===== config.mk =====
export PLATFORM = ihp-sg13g2
export DESIGN_NAME = bus_ack
export DESIGN_NICKNAME = d
export VERILOG_FILES = /design/src/rtl/bus_ack.sv
export SDC_FILE = /design/constraint.sdc
export NUM_CORES = 1
export LEC_CHECK = 0
export BUFFER_PORTS_ARGS = -buffer_cell sg13g2_buf_2
export CORE_AREA = 20 20 86 89
export CTS_BUF_LIST = sg13g2_buf_16
export DETAILED_ROUTE_END_ITERATION = 8
export DIE_AREA = 0 0 106 109
export GPL_TIMING_DRIVEN = 0
export HOLD_SLACK_MARGIN = 0.05
export PLACE_DENSITY = 0.75
export REMOVE_ABC_BUFFERS = 1
export SYNTH_ARGS = -nofsm -noshare
export SYNTH_HDL_FRONTEND = slang
export SYNTH_SLANG_ARGS = --single-unit

===== constraint.sdc =====
create_clock -name clk -period 1.2 [get_ports clk]
set_clock_uncertainty 0.1 [all_clocks]
set_input_delay 0.3 -clock clk [delete_from_list [all_inputs] [get_ports clk]]
set_output_delay 0.3 -clock clk [all_outputs]
set_load 0.05 [all_outputs]

===== src/rtl/bus_ack.sv =====
// 68000 bus-cycle terminator: turns mapper chip selects into DTACK after per-device
// wait states, or BERR for unmapped/unassigned space and for timeouts.
module bus_ack #(
   parameter int unsigned WS_RAM  = 2,
   parameter int unsigned WS_ROM  = 4,
   parameter int unsigned WS_IO   = 3,
   parameter int unsigned WS_CTRL = 1,
   parameter int unsigned TIMEOUT = 255
) (
   input  logic       clk,
   input  logic       rst_n,
   input  logic       as_n,
   input  logic       pas,
   input  logic       csunmap,
   input  logic       csram1,
   input  logic       csram2,
   input  logic       csrom,
   input  logic       csio,
   input  logic       csgfx,
   input  logic       csctrl,
   input  logic       cspgtbl,
   input  logic       gfx_ack,
   output logic       dtack_n,
   output logic       berr_n,
   output logic       busy,
   output logic [2:0] state_o
);

   typedef enum logic [2:0] {
      S_IDLE    = 3'd0,
      S_DECODE  = 3'd1,
      S_WAIT    = 3'd2,
      S_EXTWAIT = 3'd3,
      S_ACK     = 3'd4,
      S_BERR    = 3'd5
   } state_t;

   localparam logic [7:0] WS_RAM_C  = 8'(WS_RAM);
   localparam logic [7:0] WS_ROM_C  = 8'(WS_ROM);
   localparam logic [7:0] WS_IO_C   = 8'(WS_IO);
   localparam logic [7:0] WS_CTRL_C = 8'(WS_CTRL);
   localparam logic [7:0] TO_LAST   = 8'(TIMEOUT - 1);

   state_t     state_q, state_d;
   logic [7:0] cnt_q, cnt_d;
   logic       as_meta_q, as_sync_q;
   logic       dtack_n_q, berr_n_q, busy_q;
   logic       as_s;

   // Handshake: as_n low opens a cycle; exactly one of dtack_n/berr_n answers it
   // and is held until the synchronized strobe negates, then the FSM idles a cycle.
   assign as_s = ~as_sync_q;

   always_ff @(posedge clk or negedge rst_n) begin
      if (!rst_n) begin
         as_meta_q <= 1'b1;
         as_sync_q <= 1'b1;
         state_q   <= S_IDLE;
         cnt_q     <= '0;
         dtack_n_q <= 1'b1;
         berr_n_q  <= 1'b1;
         busy_q    <= 1'b0;
      end else begin
         as_meta_q <= as_n;
         as_sync_q <= as_meta_q;
         state_q   <= state_d;
         cnt_q     <= cnt_d;
         dtack_n_q <= (state_d != S_ACK);
         berr_n_q  <= (state_d != S_BERR);
         busy_q    <= (state_d != S_IDLE);
      end
   end

   always_comb begin
      state_d = state_q;
      cnt_d   = cnt_q;
      case (state_q)
         S_IDLE: begin
            if (as_s) begin
               state_d = S_DECODE;
               cnt_d   = '0;
            end
         end
         S_DECODE: begin
            if (!as_s) begin
               state_d = S_IDLE;
            end else if (pas) begin
               // Priority order of the selects; no select at all is unassigned space.
               if (csunmap) begin
                  state_d = S_BERR;
               end else if (csgfx) begin
                  state_d = S_EXTWAIT;
                  cnt_d   = '0;
               end else if (csio) begin
                  state_d = S_WAIT;
                  cnt_d   = WS_IO_C;
               end else if (csctrl || cspgtbl) begin
                  state_d = S_WAIT;
                  cnt_d   = WS_CTRL_C;
               end else if (csrom) begin
                  state_d = S_WAIT;
                  cnt_d   = WS_ROM_C;
               end else if (csram1 || csram2) begin
                  state_d = S_WAIT;
                  cnt_d   = WS_RAM_C;
               end else begin
                  state_d = S_BERR;
               end
            end else if (cnt_q == TO_LAST) begin
               state_d = S_BERR;
            end else begin
               cnt_d = cnt_q + 8'd1;
            end
         end
         S_WAIT: begin
            if (!as_s) begin
               state_d = S_IDLE;
            end else if (cnt_q == 8'd0) begin
               state_d = S_ACK;
            end else begin
               cnt_d = cnt_q - 8'd1;
            end
         end
         S_EXTWAIT: begin
            if (!as_s) begin
               state_d = S_IDLE;
            end else if (gfx_ack) begin
               state_d = S_ACK;
            end else if (cnt_q == TO_LAST) begin
               state_d = S_BERR;
            end else begin
               cnt_d = cnt_q + 8'd1;
            end
         end
         S_ACK, S_BERR: begin
            if (!as_s) state_d = S_IDLE;
         end
         default: state_d = S_IDLE;
      endcase
   end

   assign dtack_n = dtack_n_q;
   assign berr_n  = berr_n_q;
   assign busy    = busy_q;
   assign state_o = state_q;

endmodule

==> results_dict.tcl, run 1 <==
set metrics [dict create \
    cts_hold_buf 0 \
    drt_first_iter_violations 130 \
    routed_via_density 6.59 \
    wl_per_cell_um 24.4 \
    num_vias 1351 \
    fin_crit_sh 1.07 \
    grt_pass1_vias 1227 \
    fanout_violations 0 \
    setup_ws_ps -82.6 \
    row_count 17 \
    synth-seq-cells 16 \
    ys_seq_area_frac 0.364 \
    slew_violations 0 \
    worstSetupStartpointType "input port" \
    yosysTopAreaCell "dfrbpq_1" \
    dieArea_um2 11600 \
    syn_inst 145 \
    ant_nets 0 \
    worstHoldPathType "flop to flop" \
    synth_area_um2 2160 \
    dp_hpwl_mm 3.26 \
    ys.flop_type "dfrbpq_1" \
    hold_viol_final 0 \
    die_y_um 109 \
    die_w_um 106 \
    dp_cells 169 \
    ys_types 33 \
    taps 0 \
    post-synth-top-count-cell "dfrbpq_1" \
    grt_use_total 0.0592 \
    pre_cts_ws_ps -384 \
    post-route-min-period_ps 1280 \
    path_max_fanout 8 \
    design_area_um2 3010 \
    p_per_area_nw_per_um2 790 \
    cts_buffers 5 \
    overflow 0 \
    synthTopCellsByCount "16 x dfrbpq_1, 13 x o21ai_1, 12 x nand2_1, 9 x a21oi_1, 8 x nor2_1" \
    cts_sinks 16 \
    status "finished with violations" \
    fin_cells 205 \
    cts-root-buf "buf_16" \
    drc_errors 0 \
    grt_pass1_wl_mm 7.53 \
    critical_path_class "input port to flop" \
    grt_max_degree 9 \
    port_buffers 18 \
    placed_area_um2 2270 \
    avgSynthCellArea_um2 14.9 \
    core-area_um2 4230 \
    drt_wl_total_mm 5.01 \
    required_ps 1110 \
    tightest_slew_ps 245 \
    n_antenna_cell 0 \
    rsz0062_at_grt "true" \
    cts_max_level 2 \
    antenna_found_initial 0 \
    synthToLayoutAreaGrowth_pct 39.6 \
    clockBufferDepth 2 \
    ys_warn_count 1 \
    worstPathArrival_ps 1200 \
    relSlewSlack 0.902 \
    clk_pin_slew_ps 20 \
    drtPass1Iterations 4 \
    start_util 0.510 \
    violations "negative setup slack" \
    end_kind "flop" \
    io_pins 19 \
    insertion_delay_ps 130 \
    gp_congestion 0.528 \
    nets 220 \
    maxCapViolCount 0 \
    ys_top_cells_by_area "dfrbpq_1 36%, buf_8 5.5%, o21ai_1 5.5%" \
    power_leakage_uw 0.108 \
    vdd_drop_max_uv 7880 \
    tritoncts "done" \
    setup_viol 10 \
    synth_top_area_frac 0.364 \
    layout-drive-gt1-share 0.327 \
    max_freq_mhz 780 \
]
kinds of logic (layout without fill, tap and decap cells):
| family | Yosys count | count (layout) | share of synthesized area |
|---|---|---|---|
| simple gates | 76 | 76 | 0.349 |
| mux | 1 | 1 | 0.0177 |
| buf+inv | 15 | 75 | 0.0867 |
| flops | 16 | 16 | 0.364 |
| compound gates | 37 | 37 | 0.183 |
sequential cells by signal (all words and copies together) (netlist names):
signal     flops
cnt_q          8
state_o        3
as_meta_q      1
as_sync_q      1
berr_n         1
busy           1
dtack_n        1
final cells by class:
class / instances / area (um^2)
clock buffers: 5 / 227
multi-input cells: 114 / 1240
inverters: 7 / 38.1
flip-flops and latches: 16 / 797
repair buffers: 63 / 711
fillers: 174 / 1220
placed cells by master (no fill, tap or decap), drive strengths merged:
| cell type | count |
|---|---|
| nand2 | 14 |
| a21oi | 10 |
| or2 | 5 |
| a221oi | 6 |
| or3 | 1 |
| nor4 | 7 |
| nand4 | 2 |
| mux4 | 1 |
| buf | 68 |
| a21o | 3 |
| a22oi | 5 |
| nor2 | 9 |
| dfrbpq | 16 |
| and2 | 6 |
| nand2b | 8 |
| inv | 7 |
| nor3 | 7 |
| o21ai | 13 |
| and3 | 1 |
| nor2b | 8 |
| nand3 | 5 |
| or4 | 2 |
| and4 | 1 |
worst max-delay path, stage by stage:
cell and delay [ps]:
buf_16 60, nor4_2 160, a21oi_2 100, o21ai_1 140
nand2b_2 150, buf_8 90, or2_1 90, a21o_1 110
metrics by stage:
step           hold WS (ps)  utilization  TNS, ps  power (uW)
2_1_floorplan          83.6            -    -1960        1200
3_3_place_gp           85.8        0.514    -2810        1300
3_5_place_dp           86.1        0.538    -2990        1350
4_1_cts                91.6        0.646    -96.2        2250
5_1_grt                95.0        0.712    -1040        2470
6_report               90.7        0.712     -289        2380
routing by layer:
layer   part of all wire  track usage  routed length [um]
Metal3              0.41       0.0902                2030
Metal4             0.084      0.00245                 420
Metal2              0.51        0.151                2540
Metal5            0.0032            0                  16
worst paths after layout:
check                           startpoint         end  slack (ps)  cells after the start
worst max-delay path                csram1    cnt_q[6]         -80                      8
worst min-delay path             as_meta_q   as_sync_q          90                      0
worst max register to register  state_o[2]    cnt_q[6]         -70                      8
worst min register to register   as_meta_q   as_sync_q          90                      0
max in group asynchronous            rst_n    cnt_q[7]         180                      3
min in group asynchronous            rst_n  state_o[2]         240                      1
what timing repair did:
item	4_1_cts	5_1_grt
setup endpoints to repair	12	14
setup buffers	16	16
resized for setup	26	21
gates cloned	0	0
pin swaps	15	20
report_power, final:
group          total (uW)  internal (uW)  switching, uW
combinational         662            333            328
clock                 799            605            194
sequential            917            854           63.6
No activity file was read; power rests on OpenSTA's default activity.
==> run 2: changes to the inputs <==
--- a/config.mk
+++ b/config.mk
@@ -13,7 +13,9 @@
 export GPL_TIMING_DRIVEN = 0
 export HOLD_SLACK_MARGIN = 0.05
 export PLACE_DENSITY = 0.75
+export RECOVER_POWER = 100
 export REMOVE_ABC_BUFFERS = 1
+export SLEW_MARGIN = 5
 export SYNTH_ARGS = -nofsm -noshare
 export SYNTH_HDL_FRONTEND = slang
 export SYNTH_SLANG_ARGS = --single-unit
==> run 2 against run 1 <==
  * The flow still finishes with violations (negative setup slack)
  * Combinational power about the same
  * Design area down 0.42%
  * Sequential power hardly changed
  * First-iteration DRC count up 5.4%
  * Final cell count did not move
  * Die area did not move
  * Count of clock-buffer cells in the layout stayed put
  * Via count is 1.3% higher
==> results_dict.tcl, run 2 (synthesis results as in run 1) <==
set metrics [dict create \
    relSlewSlack 0.903 \
    path_max_fanout 8 \
    clk_pin_slew_ps 20 \
    overflow 0 \
    required_ps 1110 \
    hold_viol_final 0 \
    metal2_length_mm 2.58 \
    worstPathArrival_ps 1200 \
    setup_viol 10 \
    crit_chain "buf_16 > nor4_2 > a21oi_2 > o21ai_1 > nand2b_2 > buf_8 > or2_1 > a21o_1" \
    gp_congestion 0.528 \
    critical_path_class "input port to flop" \
    wl_metal4_um 405 \
    layout_commonest_cell "buf_1" \
    synthToLayoutAreaGrowth_pct 39.0 \
    dp_hpwl_mm 3.26 \
    row_count 17 \
    total_power_uw 2380 \
    slew_violations 0 \
    worstHoldPathType "flop to flop" \
    drtPass1Iterations 4 \
    post-route-min-period_ps 1280 \
    grt_use_total 0.0592 \
    drc_errors 0 \
    n_antenna_cell 0 \
    pre_cts_ws_ps -384 \
    cts_max_level 2 \
    layout_common_cells "36 x buf_1, 14 x buf_2, 13 x o21ai_1" \
    tightest_slew_ps 242 \
    taps 0 \
    cts_sinks 16 \
    metal3_wirelength_mm 2.09 \
    rsz0062_at_grt "true" \
    end_kind "flop" \
    drt_wl_total_mm 5.07 \
    antenna_found_initial 0 \
    start_util 0.510 \
    status "finished with violations" \
    fanout_violations 0 \
    vdd_drop_max_uv 13000 \
    grt_max_degree 9 \
    whs_ps 90.7 \
    fill_cells 180 \
    die_y_um 109 \
    nets 220 \
    core-area_um2 4230 \
    clockBufferDepth 2 \
    placed_area_um2 2270 \
    cp_slowest_cell "nor4_2" \
    violations "negative setup slack" \
    layout-drive-gt1-share 0.293 \
    cts_buffers 5 \
    worstSetupStartpointType "input port" \
    ant_nets 0 \
    num_vias 1368 \
    dieArea_um2 11600 \
    routed_via_density 6.67 \
    wl_per_cell_um 24.7 \
    fin_crit_sh 1.07 \
    drt_first_iter_violations 137 \
    insertion_delay_ps 130 \
    port_buffers 18 \
    power_leakage_uw 0.108 \
    regMostFlops "cnt_q" \
    io_pins 19 \
    grt_pass1_wl_mm 7.53 \
    p_per_area_nw_per_um2 794 \
    die_w_um 106 \
    design_area_um2 3000 \
    final_util 0.709 \
    tritoncts "done" \
    cts-root-buf "buf_16" \
    slowest_delay_ps 160 \
    max_freq_mhz 781 \
    grt_pass1_vias 1227 \
    largest_reg_flops 8 \
    setup_ws_ps -80.3 \
    maxCapViolCount 0 \
]
[run 2: cell count changes in the layout (fill, tap and decap cells not counted)]
cell / change
buf_2: -7
buf_1: +7
[run 2: worst paths after layout]
kind | startpoint | end | slack (ps) | depth (start not counted)
min in group asynchronous | rst_n | state_o[2] | 250 | 1
worst max-delay path | csram1 | cnt_q[6] | -80 | 8
worst max register to register | state_o[2] | cnt_q[6] | -70 | 8
worst min-delay path | as_meta_q | as_sync_q | 90 | 0
max in group asynchronous | rst_n | cnt_q[7] | 170 | 3
worst min register to register | as_meta_q | as_sync_q | 90 | 0
[run 2: worst max-delay path: cells and delay by family]
family                 cells  cell delay, ps
and+or+nand+nor            3             400
AOI/OAI and AO/OA          3             340
buffers and inverters      2             150
[run 2: power breakdown]
group,total (uW),internal [uW],switching [uW]
Sequential,918,854,64.0
Clock,802,605,197
Combinational,659,329,330
Total,2380,1790,592
[run 2: cell type report]
cell class	instances	area, um^2	area share
multi-input cells	114	1240	0.412
flip-flops and latches	16	797	0.266
repair buffers	63	699	0.233
clock buffers	5	227	0.0757
inverters	7	38.1	0.0127
[run 2: per-stage QoR]
step                      setup TNS [ps]  std cells
final                               -317        205
after global routing               -1040        205
after CTS                          -96.2        189
after detailed placement           -2990        169
after global placement             -2810        155
after floorplan                    -1960        137
[run 2: repair_timing]
action	in CTS	in global routing
pin swaps	15	20
hold buffers	0	0
setup endpoints to repair	12	14
gates resized for setup	26	21
endpoints found under the hold margin	0	0
setup buffers	16	16
[run 2: layer usage]
| metal | GRT usage | share of wire | up-vias |
|---|---|---|---|
| Metal5 | 0 | 0 | - |
| Metal4 | 0.00245 | 0.080 | 0 |
| Metal3 | 0.0902 | 0.41 | 76 |
| Metal2 | 0.151 | 0.51 | 634 |
| Metal1 | - | - | 658 |
==> run 3: changes to the inputs <==
--- a/config.mk
+++ b/config.mk
@@ -12,7 +12,7 @@
 export DIE_AREA = 0 0 106 109
 export GPL_TIMING_DRIVEN = 0
 export HOLD_SLACK_MARGIN = 0.05
-export PLACE_DENSITY = 0.75
+export PLACE_DENSITY = 0.73
 export RECOVER_POWER = 100
 export REMOVE_ABC_BUFFERS = 1
 export SLEW_MARGIN = 5
==> run 3 against run 2 <==
  * The flow still finishes with violations (negative setup slack)
  * Largest cell class unchanged
  * Sequential share of layout area shrank 0.21 points
  * Sequential power barely moved
  * Critical path type is now flop to flop
  * Via count is 4.0% higher
  * First-iteration DRC count decreased by 0.73%
  * Utilization increased by 0.56 points
  * Combinational power is 8.2% higher
  * Count of clock-buffer cells in the layout unchanged
  * Non-clock buffer count is 2 higher
  * Routed wire length grew 7.9%
  * Critical path depth is 1 lower
  * Power rose by 1.7%
==> results_dict.tcl, run 3 (synthesis results as in run 1) <==
set metrics [dict create \
    status "finished with violations" \
    violations "negative setup slack" \
    fanout_violations 0 \
    layout-drive-gt1-share 0.329 \
    grt_use_total 0.0626 \
    end_kind "flop" \
    die_y_um 109 \
    clockBufferDepth 2 \
    seqPwrFrac 0.379 \
    port_buffers 18 \
    finalSetupTns_ps -221 \
    insertion_delay_ps 130 \
    clk_pin_slew_ps 20 \
    ff2ff_setup_slack_ps -80 \
    total_power_uw 2420 \
    setup_viol 7 \
    ant_nets 0 \
    drtPass1Iterations 4 \
    largest_reg_flops 8 \
    cts_buffers 5 \
    holdPathEnd "as_sync_q" \
    max_freq_mhz 780 \
    grt_max_degree 9 \
    grt_pass1_wl_mm 7.96 \
    antenna_found_initial 0 \
    min_path_cells 0 \
    swShare 0.252 \
    dp_hpwl_mm 3.34 \
    layout_commonest_cell "buf_1" \
    slowest_delay_ps 190 \
    power.switching_uw 609 \
    drt_first_iter_violations 136 \
    overflow 0 \
    rsz0062_at_grt "true" \
    p_per_area_nw_per_um2 801 \
    drc_errors 0 \
    cts_max_level 2 \
    r2r-start "cnt_q[2]" \
    wl_per_cell_um 26.4 \
    required_ps 1110 \
    clkPwrFrac 0.326 \
    cp_num_buf_inv 1 \
    cts_hold_buf 0 \
    min_from "as_meta_q" \
    r2r-end "dtack_n" \
    critical_path_class "flop to flop" \
    worstSetupStartpointType "flop" \
    hold_viol_final 0 \
    cts_sinks 16 \
    rr_worst_depth 7 \
    grt_pass1_vias 1289 \
    routed_via_density 6.87 \
    cpMostUsedCell "nand3_1" \
    vdd_drop_max_uv 8530 \
    start_util 0.510 \
    fin_crit_sh 1.07 \
    die_w_um 106 \
    tritoncts "done" \
    row_count 17 \
    maxCapViolCount 0 \
    slew_violations 0 \
    drt_wl_total_mm 5.47 \
    p_int_uw 1810 \
    regMostFlops "cnt_q" \
    relSlewSlack 0.902 \
    post-route-min-period_ps 1280 \
    critPathTopFamily "simple AND/OR/NAND/NOR gates" \
    worstHoldPathType "flop to flop" \
    layout_common_cells "37 x buf_1, 15 x buf_2, 13 x o21ai_1" \
    io_pins 19 \
    nets 222 \
    dieArea_um2 11600 \
    num_vias 1423 \
    core-area_um2 4230 \
    taps 0 \
    crit_chain "buf_2 > nand3_1 > nor4_2 > or4_1 > nand3_1 > o21ai_1 > nor2b_1" \
    setup_ws_ps -82.8 \
    cts-root-buf "buf_16" \
    path_max_fanout 3 \
    combPwrFrac 0.295 \
    cp_slowest_cell "dfrbpq_2" \
    n_antenna_cell 0 \
    worstPathArrival_ps 1190 \
    synthToLayoutAreaGrowth_pct 40.1 \
    power_leakage_uw 0.107 \
    tightest_slew_ps 247 \
    gp_congestion 0.528 \
]
run 3: changes by cell type in the layout (fill, tap and decap cells not counted), sizes merged:
cell	before	now
buf	68	70
run 3: worst max-delay path by stage:
| stage | from | end | slack, ps | cells after the start |
|---|---|---|---|---|
| after floorplan | state_o[2] | cnt_q[6] | -240 | 6 |
| after global placement | state_o[2] | cnt_q[6] | -320 | 6 |
| after detailed placement | csio | cnt_q[7] | -380 | 8 |
| after CTS | cnt_q[1] | dtack_n | -50 | 7 |
| after global routing | cnt_q[2] | dtack_n | -120 | 7 |
| final | cnt_q[2] | dtack_n | -80 | 7 |
run 3: power by group through the flow:
| stage | clock, uW | sequential, uW | combinational, uW |
|---|---|---|---|
| 2_1_floorplan | 0 | 954 | 244 |
| 3_3_place_gp | 0 | 952 | 343 |
| 3_5_place_dp | 0 | 897 | 452 |
| 4_1_cts | 801 | 904 | 576 |
| 5_1_grt | 829 | 923 | 765 |
| 6_report | 790 | 916 | 713 |
run 3: stage by stage:
step	cell area, um^2	setup slack (ps)	std cells	hold slack, ps	util
after floorplan	2010	-237	137	83.6	-
after global placement	2170	-316	155	85.9	0.514
after detailed placement	2270	-381	169	89.6	0.538
after CTS	2790	-51.4	193	94.9	0.660
after global routing	3020	-124	207	98.2	0.714
final	3020	-82.8	207	92.3	0.714
run 3: final cells by class:
| type | count | area, um^2 |
|---|---|---|
| Timing Repair Buffer | 65 | 697 |
| Sequential cell | 16 | 797 |
| Inverter | 7 | 38.1 |
| Multi-Input combinational cell | 114 | 1260 |
| Fill cell | 171 | 1210 |
| Clock buffer | 5 | 227 |
run 3: worst reg2reg max path: stages (launching register included):
cell and delay [ps]:
dfrbpq_2 190, buf_2 80, nand3_1 150, nor4_2 160, or4_1 120, nand3_1 100
o21ai_1 140, nor2b_1 120
run 3: metal layers:
layer | track usage | share of wire | routed length [um]
Metal2 | 0.161 | 0.50 | 2760
Metal3 | 0.0905 | 0.39 | 2120
Metal4 | 0.00695 | 0.11 | 601
Metal5 | 0 | 0 | 0
run 3: timing repair:
action,in CTS,in global routing
pin swaps,15,17
gates resized for setup,29,26
setup endpoints to repair,13,13
setup buffers,20,15
endpoints found under the hold margin,0,0
